<file path="config.mk">
export PLATFORM = ihp-sg13g2
export DESIGN_NAME = fp_add2
export DESIGN_NICKNAME = d
export VERILOG_FILES = /design/src/rtl/fp_add2.sv
export SDC_FILE = /design/constraint.sdc
export NUM_CORES = 1
export LEC_CHECK = 0
export BUFFER_PORTS_ARGS = -buffer_cell sg13g2_buf_2
export CORE_ASPECT_RATIO = 0.7
export CORE_MARGIN = 20
export CORE_UTILIZATION = 53
export CTS_CLUSTER_SIZE = 7
export DETAILED_ROUTE_END_ITERATION = 10
export HOLD_SLACK_MARGIN = 0.08
export PLACE_DENSITY_LB_ADDON = 0.12
export SETUP_SLACK_MARGIN = 0.05
export SLEW_MARGIN = 10
export SYNTH_ARGS = -nofsm -noshare
export SYNTH_HDL_FRONTEND = slang
export SYNTH_SLANG_ARGS = --single-unit
export TNS_END_PERCENT = 5
</file>
<file path="constraint.sdc">
create_clock -name clk -period 8.9 [get_ports clk]
set_input_delay 0.89 -clock clk [delete_from_list [all_inputs] [get_ports clk]]
set_output_delay 0.89 -clock clk [all_outputs]
set_load 0.01 [all_outputs]
</file>
<file path="src/rtl/fp_add2.sv">
// fp_add2: floating-point adder with one cycle of latency. Subnormals are flushed to zero.
// Rounding is round-to-nearest-even. The sign, exponent and mantissa outputs are registered.
module fp_add2 #(
    parameter int EXPONENT_WIDTH = 8,
    parameter int MANTISSA_WIDTH = 23
) (
    input  logic                                  clk,
    input  logic                                  rst,
    input  logic [EXPONENT_WIDTH+MANTISSA_WIDTH:0] A_FP,
    input  logic [EXPONENT_WIDTH+MANTISSA_WIDTH:0] B_FP,
    output logic                                  sign,
    output logic [EXPONENT_WIDTH-1:0]             exponent,
    output logic [MANTISSA_WIDTH-1:0]             mantissa
);
    localparam int E   = EXPONENT_WIDTH;
    localparam int M   = MANTISSA_WIDTH;
    localparam int SW  = M + 4;            // hidden + fraction + guard/round/sticky
    localparam int LZW = $clog2(SW + 1);
    localparam int XEW = E + 2;            // headroom for exponent under/overflow
    localparam logic [E-1:0]            EXP_ONES = '1;
    localparam logic signed [XEW-1:0]   EXP_MAX  = $signed({2'b00, EXP_ONES});

    function automatic logic [LZW-1:0] lzc(input logic [SW-1:0] v);
        logic [LZW-1:0] n;
        logic           found;
        n     = '0;
        found = 1'b0;
        for (int i = SW - 1; i >= 0; i--) begin
            if (v[i]) found = 1'b1;
            else if (!found) n = n + LZW'(1);
        end
        return n;
    endfunction

    function automatic logic [M+1:0] round_rne(input logic [SW-1:0] v);
        logic up;
        up = v[2] & (v[1] | v[0] | v[3]);
        return {1'b0, v[SW-1:3]} + (M + 2)'(up);
    endfunction

    logic         sa, sb;
    logic [E-1:0] ea, eb;
    logic [M-1:0] fa, fb;
    assign {sa, ea, fa} = A_FP;
    assign {sb, eb, fb} = B_FP;

    logic a_zero, b_zero, a_spec, b_spec, a_nan, b_nan, a_inf, b_inf;
    assign a_zero = (ea == '0);
    assign b_zero = (eb == '0);
    assign a_spec = (ea == EXP_ONES);
    assign b_spec = (eb == EXP_ONES);
    assign a_nan  = a_spec && (fa != '0);
    assign b_nan  = b_spec && (fb != '0);
    assign a_inf  = a_spec && (fa == '0);
    assign b_inf  = b_spec && (fb == '0);

    logic                  swap, s_big;
    logic [E-1:0]          e_big, e_small, e_diff;
    logic [SW-1:0]         big_ext, small_ext, small_al, norm;
    logic [SW:0]           sum;
    logic [LZW-1:0]        lz;
    logic signed [XEW-1:0] exp_n;
    logic [M+1:0]          rnd;
    logic [M-1:0]          frac_r;
    logic                  sign_d, sign_q;
    logic [E-1:0]          exp_d, exp_q;
    logic [M-1:0]          mant_d, mant_q;

    always_comb begin
        sign_d = 1'b0;
        exp_d  = '0;
        mant_d = '0;

        // Order by magnitude so the subtraction never goes negative.
        swap      = {eb, fb} > {ea, fa};
        s_big     = swap ? sb : sa;
        e_big     = swap ? eb : ea;
        e_small   = swap ? ea : eb;
        big_ext   = {1'b1, (swap ? fb : fa), 3'b000};
        small_ext = {1'b1, (swap ? fa : fb), 3'b000};
        e_diff    = e_big - e_small;

        if (int'(e_diff) >= M + 3) begin
            small_al = {{(SW-1){1'b0}}, 1'b1};
        end else begin
            small_al    = small_ext >> e_diff;
            small_al[0] = small_al[0] | ((small_ext & ~({SW{1'b1}} << e_diff)) != '0);
        end

        if (sa == sb) sum = {1'b0, big_ext} + {1'b0, small_al};
        else          sum = {1'b0, big_ext} - {1'b0, small_al};

        lz = lzc(sum[SW-1:0]);
        if (sum[SW]) begin
            norm  = {sum[SW:2], sum[1] | sum[0]};
            exp_n = $signed({2'b00, e_big}) + XEW'(1);
        end else begin
            norm  = sum[SW-1:0] << lz;
            exp_n = $signed({2'b00, e_big}) - $signed(XEW'(lz));
        end

        rnd = round_rne(norm);
        if (rnd[M+1]) begin
            frac_r = rnd[M:1];
            exp_n  = exp_n + XEW'(1);
        end else begin
            frac_r = rnd[M-1:0];
        end

        if (a_nan || b_nan || (a_inf && b_inf && (sa != sb))) begin
            exp_d  = EXP_ONES;
            mant_d = {1'b1, {(M-1){1'b0}}};
        end else if (a_inf) begin
            sign_d = sa;
            exp_d  = EXP_ONES;
        end else if (b_inf) begin
            sign_d = sb;
            exp_d  = EXP_ONES;
        end else if (a_zero && b_zero) begin
            sign_d = 1'b0;
        end else if (a_zero) begin
            {sign_d, exp_d, mant_d} = B_FP;
        end else if (b_zero) begin
            {sign_d, exp_d, mant_d} = A_FP;
        end else if ((sum == '0) || (exp_n <= 0)) begin
            sign_d = 1'b0;
        end else if (exp_n >= EXP_MAX) begin
            sign_d = s_big;
            exp_d  = EXP_ONES;
        end else begin
            sign_d = s_big;
            exp_d  = exp_n[E-1:0];
            mant_d = frac_r;
        end
    end

    always_ff @(posedge clk) begin
        if (rst) begin
            sign_q <= 1'b0;
            exp_q  <= '0;
            mant_q <= '0;
        end else begin
            sign_q <= sign_d;
            exp_q  <= exp_d;
            mant_q <= mant_d;
        end
    end

    assign sign     = sign_q;
    assign exponent = exp_q;
    assign mantissa = mant_q;
endmodule

</file>
# Word level (Yosys, flattened, before mapping)
# Cells that the tools add are included.
word_totals:
  ff_bits: 32
  in_bits: 66
  output_inout_bits: 32
  wordCells: 187
classes:
  add_sub_neg: 33
  order_cmp: 4
  eq_ne: 4
  shift: 3
  n_mux: 112
  bitwise: 7
  reduce_logical: 20
op_table:
  columns: ["op", "n"]
  rows:
  - ["5-bit two-way mux", 52]
  - ["23-bit two-way mux", 11]
  - ["5-bit by 1-bit adder with 5-bit output (second input constant)", 26]
  - ["8-bit two-way mux", 10]
  - ["27-bit two-way mux", 2]
  - ["23-bit logical NOT", 2]
  - ["23-bit nonzero test", 2]
  - ["1-bit two-way mux", 34]
  - ["31-bit > comparator", 1]
  - ["27-bit by 27-bit adder with 28-bit output", 1]
  - ["28-bit logical NOT", 1]
  - ["28-bit two-way mux", 1]
  - ["27-bit by 27-bit subtractor with 28-bit output", 1]
  - ["27-bit AND", 1]
  - ["27-bit NOT", 1]
  - ["27-bit nonzero test", 1]
  - ["27-bit by 5-bit << shifter with 27-bit output", 1]
  - ["27-bit by 8-bit << shifter with 27-bit output (first input constant)", 1]
  - ["27-bit by 8-bit right shift with 27-bit output", 1]
  - ["24-bit by 1-bit adder with 25-bit output", 1]
  - ["10-bit two-way mux", 2]
  - ["8-bit == test (second input constant)", 2]
  - ["8-bit logical NOT", 2]
  - ["10-bit by 2-bit adder with 10-bit output (second input constant)", 1]
  - ["14 further kinds", 25]

# Depth between registers and ports, before layout
# Gate-level depths: netlist of the first run.
depth:
  depth_word: 106
  ltp_mapped: 59
  ltp_nobuf: 33

# Worst setup path after synthesis of the first run
# OpenSTA, ideal clock, no wires.
synth_path:
  kind: "input to register"
  from: "in B_FP[26]"
  to: "reg mant_q[10] (netlist: mantissa[10])"
  setup_ns: 0.121
  t_arrival_ns: 7.085
  setup_slack_ns: 1.694
  path_stages: 54
  n_path_buf: 21
  cell_sequence: "buf_4 > xor2_1 > buf_4 > or4_1 > buf_4 > nor3_2 > and3_1 > buf_4 > and3_1 > buf_8 > o21ai_1 > buf_8 > buf_16 > buf_8 > mux2_1 > mux2_1 > mux4_1 > mux2_1 > (+18 left out) > buf_8 > a221oi_1 > a21oi_2 > or3_1 > buf_4 > nor4_2 > nand3_1 > buf_4 > or4_1 > buf_4 > nor4_2 > o21ai_1 > o21ai_1 > buf_2 > or3_2 > buf_8 > buf_16 > o21ai_1"
synth_between:
  elab_chain_len: 102
synth_lines:
  columns: ["element", "line_no", "text"]
  rows:
  - ["start, declared", "10", "input logic [EXPONENT_WIDTH+MANTISSA_WIDTH:0] B_FP,"]
  - ["31-bit > comparator", "75", "swap = {eb, fb} > {ea, fa};"]
  - ["8-bit two-way mux, on equally long branches", "77, 78", null]
  - ["8-bit subtractor", "81", "e_diff = e_big - e_small;"]
  - ["27-bit by 8-bit << shifter with 27-bit output", "87", "small_al[0] = small_al[0] | ((small_ext & ~({SW{1'b1}} << e_diff)) != '0);"]
  - ["27-bit NOT", "87", null]
  - ["27-bit AND", "87", null]
  - ["27-bit nonzero test", "87", null]
  - ["1-bit bitwise OR", "87", null]
  - ["(+86 left out)", null, null]
  - ["1-bit AND", "37", "up = v[2] & (v[1] | v[0] | v[3]);"]
  - ["24-bit by 1-bit adder with 25-bit output", "38", "return {1'b0, v[SW-1:3]} + (M + 2)'(up);"]
  - ["10-bit two-way mux", "103", "if (rnd[M+1]) begin"]
  - ["10-bit by 9-bit greater-or-equal comparator with 1-bit output / 10-bit by 1-bit <= comparator with 1-bit output (equally long branches)", "127, 125", null]
  - ["23-bit two-way mux / 1-bit logical OR (equally long branches)", "127, 125", null]
  - ["23-bit two-way mux", "125", "end else if ((sum == '0) || (exp_n <= 0)) begin"]
  - ["23-bit two-way mux", "123", "end else if (b_zero) begin"]
  - ["23-bit two-way mux", "121", "end else if (a_zero) begin"]
  - ["end signal, assigned", "145", "mant_q <= mant_d;"]
  - ["end, declared", "67", "logic [M-1:0] mant_d, mant_q;"]
# Several ways; a longest one is shown, not always the timed one.
# A chain may end at the register's enable or synchronous reset.

# Worst setup path in the final report of the first run
layout_path:
  from: "in A_FP[8]"
  to: "reg mant_q[1] (netlist: mantissa[1])"
layout_between:
  elab_chain_len: 102
layout_lines:
  columns: ["element", "line_no", "text"]
  rows:
  - ["start, declared", "9", "input logic [EXPONENT_WIDTH+MANTISSA_WIDTH:0] A_FP,"]
  - ["31-bit > comparator", "75", null]
  - ["8-bit two-way mux, on equally long branches", "77, 78", null]
  - ["8-bit subtractor", "81", null]
  - ["27-bit by 8-bit << shifter with 27-bit output", "87", null]
  - ["27-bit NOT", "87", null]
  - ["27-bit AND", "87", null]
  - ["27-bit nonzero test", "87", null]
  - ["1-bit bitwise OR", "87", null]
  - ["(+86 left out)", null, null]
  - ["1-bit AND", "37", null]
  - ["24-bit by 1-bit adder with 25-bit output", "38", null]
  - ["10-bit two-way mux", "103", null]
  - ["10-bit by 9-bit greater-or-equal comparator with 1-bit output / 10-bit by 1-bit <= comparator with 1-bit output (equally long branches)", "127, 125", null]
  - ["23-bit two-way mux / 1-bit logical OR (equally long branches)", "127, 125", null]
  - ["23-bit two-way mux", "125", null]
  - ["23-bit two-way mux", "123", null]
  - ["23-bit two-way mux", "121", null]
# Several ways; a longest one is shown, not always the timed one.

==> results.json, run 1 <==
{
  "worstHoldStart": "rst",
  "timing.setup.critical_path_class": "in2reg",
  "final.min_clock_period_ps": 8650,
  "min_path_type": "in2reg",
  "drt-pass1-iter-count": 7,
  "critPathMaxFanout": 8,
  "synth_area_sq_um": 29600,
  "place_inst": 2520,
  "run_status": "finished clean",
  "post-dp-hpwl_um": 85500,
  "place_area_sq_um": 27900,
  "post-route-cell-area_sq_um": 28800,
  "switching_power_w": 0.00117,
  "vias": 20100,
  "cts_htree_levels": 3,
  "power.internal_w": 0.00102,
  "max_cap_violations": 0,
  "floorplan.die.width_um": 323,
  "p_per_area_nw_per_um2": 76.2,
  "hold-path-cell-count": 2,
  "vdd_drop_max_mv": 1.93,
  "area.growth.synth_to_final_pct": -2.90,
  "synth.distinct_cells": 47,
  "gp_congestion": 0.665,
  "count_of_final_max_slew_check_failures": 0,
  "static-leakage-power_nw": 1710,
  "max-slew-margin-rel_pct": 77.1,
  "grt.overflow.total": 0,
  "port_buffers": 97,
  "crit_arrival_ps": 8680,
  "crit_required_ps": 8930,
  "critical_path.endpoint_type": "flop",
  "fmax_mhz": 116,
  "ys_seq_elements": 32,
  "drt.antenna.violating_nets": 0,
  "final_worst_path_cycle_share_pct": 97.2,
  "n_antenna_cell": 0,
  "layout.cells.most_common": "buf_1",
  "num_io_pins": 98,
  "avgRoutedWirePerCell_um": 38.9,
  "final_cell_mix": "buf_1, o21ai_1, nor2_1",
  "final_cells": 2572,
  "clock-root-buffer": "buf_16",
  "detail_route.iter0.violations": 1477,
  "initial_core_util_pct": 54.4,
  "clk_pin_slew_worst_paths_ps": 20,
  "fin_hold_ws_ps": 908,
  "critical_path.slowest_cell": "a221oi_1",
  "global_route.usage.total_pct": 16.3,
  "cp-start-kind": "input port",
  "power_frac_comb_pct": 78.8,
  "route.detailed.vias_per_inst": 7.83,
  "worst_max_slew_pin_slew_ps": 575,
  "core_sq_um": 54400,
  "timing.final.setup_violations": 0,
  "synthCells": 2537,
  "holdPathEnd": "exponent[0]",
  "num-nets-final": 2640,
  "worst_path_dominant_cell_family": "simple AND/OR/NAND/NOR gates",
  "postSynth.topFlopCell": "dfrbpq_1",
  "initial_antenna_violation_count": 0,
  "cts_buffer_depth": 2,
  "num_rows": 51,
  "chipHeight_um": 238,
  "seq_power_share_pct": 11.9,
  "yosys_warnings": 1,
  "cp_num_buf_inv": 11,
  "fanout_violations": 0,
  "post_route_cells_drive_above_1_share_pct": 8.40,
  "synth.yosys.seq_area_share_pct": 5.29,
  "power_frac_clock_pct": 9.3,
  "remaining_drc_errors": 0,
  "numClockSinks": 32,
  "finalHoldViolCount": 0,
  "grt_pass1_vias": 19500,
  "switching_share_pct": 53.6,
  "n_tap_cell": 0,
  "cpPeakStageDelay_ps": 400,
  "crit_path_frequent_cell": "buf_1",
  "die_area_sq_um": 76700,
  "route.final.wire_length_um": 100000,
  "cts_made_buffers": 9,
  "synth_area_per_cell_sq_um": 11.7,
  "cts_tree": "done",
  "grt_pass1_wl_um": 144000,
  "largest_net_degree_at_the_start_of_global_routing": 9
}
-- what timing repair did --
action,CTS,global route
setup endpoints to repair,0,32
hold endpoints to repair,0,0
hold buffers,0,0
setup buffers,0,43
resized for setup,0,15
-- layout make-up --
type,count,area (sq um)
fill,3342,25700
timing repair buffer,402,3290
multi-input combinational,2017,22800
clock buffer,9,408
tie,32,232
inverter,80,435
sequential,32,1570
-- stage by stage --
| stage | total power, W | utilization, % | TNS, ps | worst slack, ps |
|---|---|---|---|---|
| global placement | 0.00187 | 51.2 | 0 | 288 |
| finish | 0.00219 | 52.8 | 0 | 247 |
| floorplan | 0.00155 | - | 0 | 1690 |
| detailed placement | 0.00188 | 51.2 | 0 | 68.8 |
| global route | 0.00228 | 52.8 | -61.9 | -27.3 |
| CTS | 0.00209 | 52.0 | 0 | 196 |
-- power groups by stage --
stage / Sequential, W / Clock (W) / Combinational [W]
3_5_place_dp: 0.000261 / 0 / 0.00162
5_1_grt: 0.000262 / 0.000210 / 0.00181
4_1_cts: 0.000260 / 0.000204 / 0.00163
3_3_place_gp: 0.000261 / 0 / 0.00161
2_1_floorplan: 0.000261 / 0 / 0.00129
6_report: 0.000260 / 0.000204 / 0.00173
-- state kept, by name, summed over array words and instances (netlist names) --
signal	cells
exponent	8
sign	1
mantissa	23
-- routing by layer --
metal	part of all wire [%]	vias up	GRT usage [%]	routed length, um
Metal1	-	9135	-	-
Metal2	36	9375	30.3	36300
Metal5	4.4	-	2.10	4370
Metal4	7.6	246	0.796	7610
Metal3	52	1382	31.7	51800
-- worst max-delay path by stage --
stage / from / endpoint / cells after the start
after global placement: A_FP[24] / mantissa[5] / 40
after floorplan: B_FP[26] / mantissa[10] / 54
final: A_FP[8] / mantissa[1] / 44
after CTS: A_FP[24] / mantissa[1] / 40
after global routing: A_FP[8] / mantissa[1] / 43
after detailed placement: A_FP[24] / mantissa[1] / 40
-- cells by family after synthesis --
logic type             share of synthesized area, %
XOR/XNOR                                       5.10
AO/OA/AOI/OAI                                  24.6
buffers and inverters                          17.8
flip-flops                                     5.29
multiplexers                                   13.4
AND/OR/NAND/NOR                                33.8
other                                        0.0245
-- cells in the mapped netlist (all sizes together), types with 18 or more instances --
master  count  area share, %
a21o       97            4.2
a21oi     170            5.4
a221oi    112            5.5
a22oi      85            3.1
and2       77            2.4
and3       31            1.3
and4       18           0.88
buf       406             16
dfrbpq     32            5.3
inv        80            1.5
mux2      119            7.3
mux4       47            6.0
nand2     194            4.8
nand2b     80            2.5
nand3      88            2.7
nand3b     18           0.77
nand4      73            2.7
nor2      206            5.1
nor2b      41            1.3
nor3       83            2.7
nor4       62            2.8
o21ai     209            6.4
or2        51            1.6
or3        28            1.2
or4        24            1.2
xnor2      74            3.6
xor2       30            1.5
Power figures use the tool's default switching activity.
==> inputs of run 2 (changes only) <==
--- a/config.mk
+++ b/config.mk
@@ -7,14 +7,13 @@
 export LEC_CHECK = 0
 export BUFFER_PORTS_ARGS = -buffer_cell sg13g2_buf_2
 export CORE_ASPECT_RATIO = 0.7
-export CORE_MARGIN = 20
 export CORE_UTILIZATION = 53
 export CTS_CLUSTER_SIZE = 7
 export DETAILED_ROUTE_END_ITERATION = 10
 export HOLD_SLACK_MARGIN = 0.08
 export PLACE_DENSITY_LB_ADDON = 0.12
 export SETUP_SLACK_MARGIN = 0.05
-export SLEW_MARGIN = 10
+export SLEW_MARGIN = 15
 export SYNTH_ARGS = -nofsm -noshare
 export SYNTH_HDL_FRONTEND = slang
 export SYNTH_SLANG_ARGS = --single-unit
==> run 2 against run 1 <==
Effect of this change: maximum frequency up 0.42%; first-iteration DRC count up 4.6%; critical path depth up 2; non-clock buffer count down 1; critical path type unchanged; design area down 0.13%; global-route usage up 0.19 points; via count down 1.8%; power down 0.45%; setup slack better by 36 ps; clock power about the same.
==> results.json, run 2 (synthesis gave the netlist of run 1 again) <==
{
  "route.final.wire_length_um": 97700,
  "cts_htree_levels": 3,
  "core_sq_um": 54400,
  "metal3_wirelength_um": 51600,
  "final_cell_mix": "buf_1, o21ai_1, nor2_1",
  "floorplan.die.width_um": 318,
  "detailroute.wirelength.metal4_um": 6570,
  "num-nets-final": 2639,
  "routedLengthmetal2_um": 36200,
  "rsz0062_at_grt": "false",
  "remaining_drc_errors": 0,
  "number_of_flip_flops_under_the_largest_register_name": 23,
  "fin_tns_setup_ps": 0,
  "drt.antenna.violating_nets": 0,
  "global_route.usage.total_pct": 16.5,
  "crit_path_frequent_cell": "o21ai_1",
  "worst_max_slew_pin_slew_ps": 555,
  "timing.final.setup_violations": 0,
  "critPathMaxFanout": 8,
  "hold-path-cell-count": 2,
  "run_status": "finished clean",
  "count_of_final_max_slew_check_failures": 0,
  "cp-start-kind": "input port",
  "p_per_area_nw_per_um2": 76.0,
  "critical_path.slowest_cell": "or4_1",
  "min_path_type": "in2reg",
  "port_buffers": 97,
  "route.detailed.vias_per_inst": 7.69,
  "crit_arrival_ps": 8650,
  "n_antenna_cell": 0,
  "grt_pass1_vias": 19100,
  "detail_route.iter0.violations": 1545,
  "cts_tree": "done",
  "static-leakage-power_nw": 1700,
  "n_tap_cell": 0,
  "cpPeakStageDelay_ps": 320,
  "fanout_violations": 0,
  "chipHeight_um": 233,
  "fin_hold_ws_ps": 924,
  "initial_antenna_violation_count": 0,
  "cts_buffer_depth": 2,
  "drt-pass1-iter-count": 6,
  "cts_made_buffers": 9,
  "post_route_cells_drive_above_1_share_pct": 8.09,
  "vdd_drop_max_mv": 1.98,
  "grt_pass1_wl_um": 141000,
  "num_io_pins": 98,
  "critical_path.endpoint_type": "flop",
  "finalHoldViolCount": 0,
  "gp_congestion": 0.669,
  "crit_required_ps": 8930,
  "vias": 19800,
  "max-slew-margin-rel_pct": 77.9,
  "cts_hold_buffers": 0,
  "area.growth.synth_to_final_pct": -3.03,
  "initial_core_util_pct": 54.4,
  "clk_pin_slew_worst_paths_ps": 20,
  "post-dp-hpwl_um": 83500,
  "max_cap_violations": 0,
  "die_area_sq_um": 73900,
  "fmax_mhz": 116,
  "final.min_clock_period_ps": 8620,
  "timing.setup.critical_path_class": "in2reg",
  "avgRoutedWirePerCell_um": 38.0,
  "largest_net_degree_at_the_start_of_global_routing": 9,
  "clock-root-buffer": "buf_16",
  "final_worst_path_cycle_share_pct": 96.8,
  "layout.cells.most_common": "buf_1",
  "num_rows": 51,
  "grt.overflow.total": 0,
  "numClockSinks": 32
}
## run 2: cell type report
class	instances	area [sq um]
fillers	3431	25700
multi-input cells	2017	22800
repair buffers	401	3250
flip-flops and latches	32	1570
inverters	80	435
clock buffers	9	408
tie cells	32	232
## run 2: final timing paths
kind / from / to
max: A_FP[26] / mantissa[21]
min: rst / exponent[0]
## run 2: report_power, final
group,internal [W],total [W],switching (W)
clock,0.000146,0.000203,0.0000550
sequential,0.000246,0.000261,0.0000147
combinational,0.000622,0.00172,0.00110
## run 2: repair_timing
action	4_1_cts	5_1_grt
setup buffers	0	37
resized for setup	0	12
setup endpoints to repair	0	31
## run 2: critical path: cells and delay by family
family	cells	cell delay, ps
AOI/OAI and AO/OA	16	2610
xor gates and xnor gates	1	180
buffers and inverters	13	1890
muxes	3	580
and+or+nand+nor	13	2500
## run 2: per-stage QoR
step	instance area (sq um)	power, W	util, %	setup slack (ps)	instances
3_3_place_gp	27900	0.00186	51.3	251	2525
2_1_floorplan	29800	0.00155	-	1690	2568
3_5_place_dp	27900	0.00187	51.3	81.4	2525
4_1_cts	28300	0.00208	52.0	213	2534
6_report	28700	0.00218	52.8	282	2571
5_1_grt	28700	0.00227	52.8	16.0	2571
## run 2: layer usage
layer,part of all wire (%),global-route usage (%),vias up
Metal5,3.4,1.78,-
Metal4,6.7,1.05,158
Metal3,53,32.0,1120
Metal2,37,30.8,9363
Metal1,-,-,9127
==> inputs of run 3 (changes only) <==
--- a/config.mk
+++ b/config.mk
@@ -11,7 +11,8 @@
 export CTS_CLUSTER_SIZE = 7
 export DETAILED_ROUTE_END_ITERATION = 10
 export HOLD_SLACK_MARGIN = 0.08
-export PLACE_DENSITY_LB_ADDON = 0.12
+export PLACE_DENSITY = 0.72
+export RECOVER_POWER = 50
 export SETUP_SLACK_MARGIN = 0.05
 export SLEW_MARGIN = 15
 export SYNTH_ARGS = -nofsm -noshare
==> run 3 against run 2 <==
Effect of this change: routed wire length is 2.9% lower; largest cell class unchanged; clock-buffer cell count stayed put; largest power group unchanged; core utilization is 0.11 points higher; flip-flop and latch count stayed put; critical endpoint is now mantissa[5].
==> results.json, run 3 (synthesis gave the netlist of run 1 again) <==
{
  "num_rows": 51,
  "crit_arrival_ps": 8660,
  "post-route-worst-setup-slack_ps": 271,
  "n_tap_cell": 0,
  "hold-path-cell-count": 2,
  "post_route_cells_drive_above_1_share_pct": 6.72,
  "cts_htree_levels": 3,
  "timing.setup.critical_path_class": "in2reg",
  "grt.overflow.total": 0,
  "largest_net_degree_at_the_start_of_global_routing": 9,
  "fin_hold_ws_ps": 898,
  "cts_tree": "done",
  "layout.cells.most_common": "buf_1",
  "static-leakage-power_nw": 1700,
  "regArea_sq_um": 1570,
  "max_cap_violations": 0,
  "route.detailed.vias_per_inst": 7.96,
  "count_of_final_max_slew_check_failures": 0,
  "remaining_drc_errors": 0,
  "grt_pass1_vias": 19200,
  "avgRoutedWirePerCell_um": 36.6,
  "final_cell_mix": "buf_1, o21ai_1, nor2_1",
  "fill_cells": 3346,
  "post-dp-hpwl_um": 80000,
  "place_ws_ps": -240,
  "gp_congestion": 0.726,
  "global_route.usage.total_pct": 16.0,
  "cts_made_buffers": 9,
  "timing.final.setup_violations": 0,
  "worst_max_slew_pin_slew_ps": 579,
  "fin_tns_setup_ps": 0,
  "core_sq_um": 54400,
  "max-slew-margin-rel_pct": 76.9,
  "vdd_drop_max_mv": 2.01,
  "final_worst_path_cycle_share_pct": 97.0,
  "run_status": "finished clean",
  "p_per_area_nw_per_um2": 75.3,
  "place_area_sq_um": 27800,
  "area.growth.synth_to_final_pct": -2.82,
  "cp-start-kind": "input port",
  "cts_buffer_depth": 2,
  "holdPathEnd": "exponent[0]",
  "numClockSinks": 32,
  "number_of_flip_flops_under_the_largest_register_name": 23,
  "die_area_sq_um": 73900,
  "chipHeight_um": 233,
  "cpPeakStageDelay_ps": 380,
  "n_antenna_cell": 0,
  "cts_hold_buffers": 0,
  "crit_required_ps": 8930,
  "num-nets-final": 2656,
  "post-route-cell-area_sq_um": 28800,
  "crit_path_frequent_cell": "o21ai_1",
  "final.min_clock_period_ps": 8630,
  "clk_pin_slew_worst_paths_ps": 20,
  "port_buffers": 97,
  "num_io_pins": 98,
  "initial_core_util_pct": 54.4,
  "multi_input_area_sq_um": 22800,
  "initial_antenna_violation_count": 0,
  "fanout_violations": 0,
  "min_path_type": "in2reg",
  "drt.antenna.violating_nets": 0,
  "critical_path.endpoint_type": "flop",
  "grt_pass1_wl_um": 139000,
  "finalHoldViolCount": 0,
  "floorplan.die.width_um": 318,
  "origin_of_the_worst_setup_path": "A_FP[19]",
  "clock-root-buffer": "buf_16",
  "worstHoldStart": "rst",
  "critical_path.slowest_cell": "a221oi_1",
  "detail_route.iter0.violations": 2294,
  "drt-pass1-iter-count": 6,
  "critPathMaxFanout": 8,
  "fmax_mhz": 116,
  "route.final.wire_length_um": 94800,
  "vias": 20600
}
-- run 3: through the flow --
| step | cells | total power (W) | util (%) |
|---|---|---|---|
| finish | 2588 | 0.00217 | 52.9 |
| global route | 2588 | 0.00224 | 52.9 |
| CTS | 2534 | 0.00205 | 51.9 |
| detailed placement | 2518 | 0.00183 | 51.1 |
| global placement | 2518 | 0.00180 | 51.1 |
| floorplan | 2568 | 0.00155 | - |
-- run 3: worst max-delay path by stage --
| stage | depth (start not counted) | end | slack, ps |
|---|---|---|---|
| CTS | 42 | mantissa[5] | 150 |
| global placement | 37 | mantissa[2] | 100 |
| global route | 43 | mantissa[5] | -20 |
| floorplan | 54 | mantissa[10] | 1690 |
| detailed placement | 41 | mantissa[5] | -240 |
| finish | 47 | mantissa[5] | 270 |
-- run 3: repair_timing --
item	4_1_cts	5_1_grt
setup buffers	7	54
hold endpoints to repair	0	0
cloned	0	0
resized for setup	1	16
pin swaps	4	27
endpoints found under the setup margin	18	32
-- run 3: routing by layer --
metal	GRT usage (%)	wire length, um	up-vias
Metal3	29.1	46300	1719
Metal1	-	-	9157
Metal5	2.26	4990	-
Metal2	31.3	34300	9444
Metal4	1.12	9280	286
-- run 3: layout make-up --
cell class / instances / area share, %
Tie cell: 32 / 0.807
Inverter: 80 / 1.51
Sequential cell: 32 / 5.45
Clock buffer: 9 / 1.42
Multi-Input combinational cell: 2017 / 79.3
Timing Repair Buffer: 418 / 11.5
-- run 3: worst max-delay path, delay by kind of cell --
kind	cells	cell delay (ps)
buffers and inverters	15	2250
muxes	3	550
and+or+nand+nor	11	1890
AOI/OAI and AO/OA	17	2740
xor gates and xnor gates	1	280
-- run 3: power breakdown --
part	internal (W)	switching (W)
registers	0.000246	0.00000598
clock network	0.000146	0.0000495
logic	0.000628	0.00109
total	0.00102	0.00114
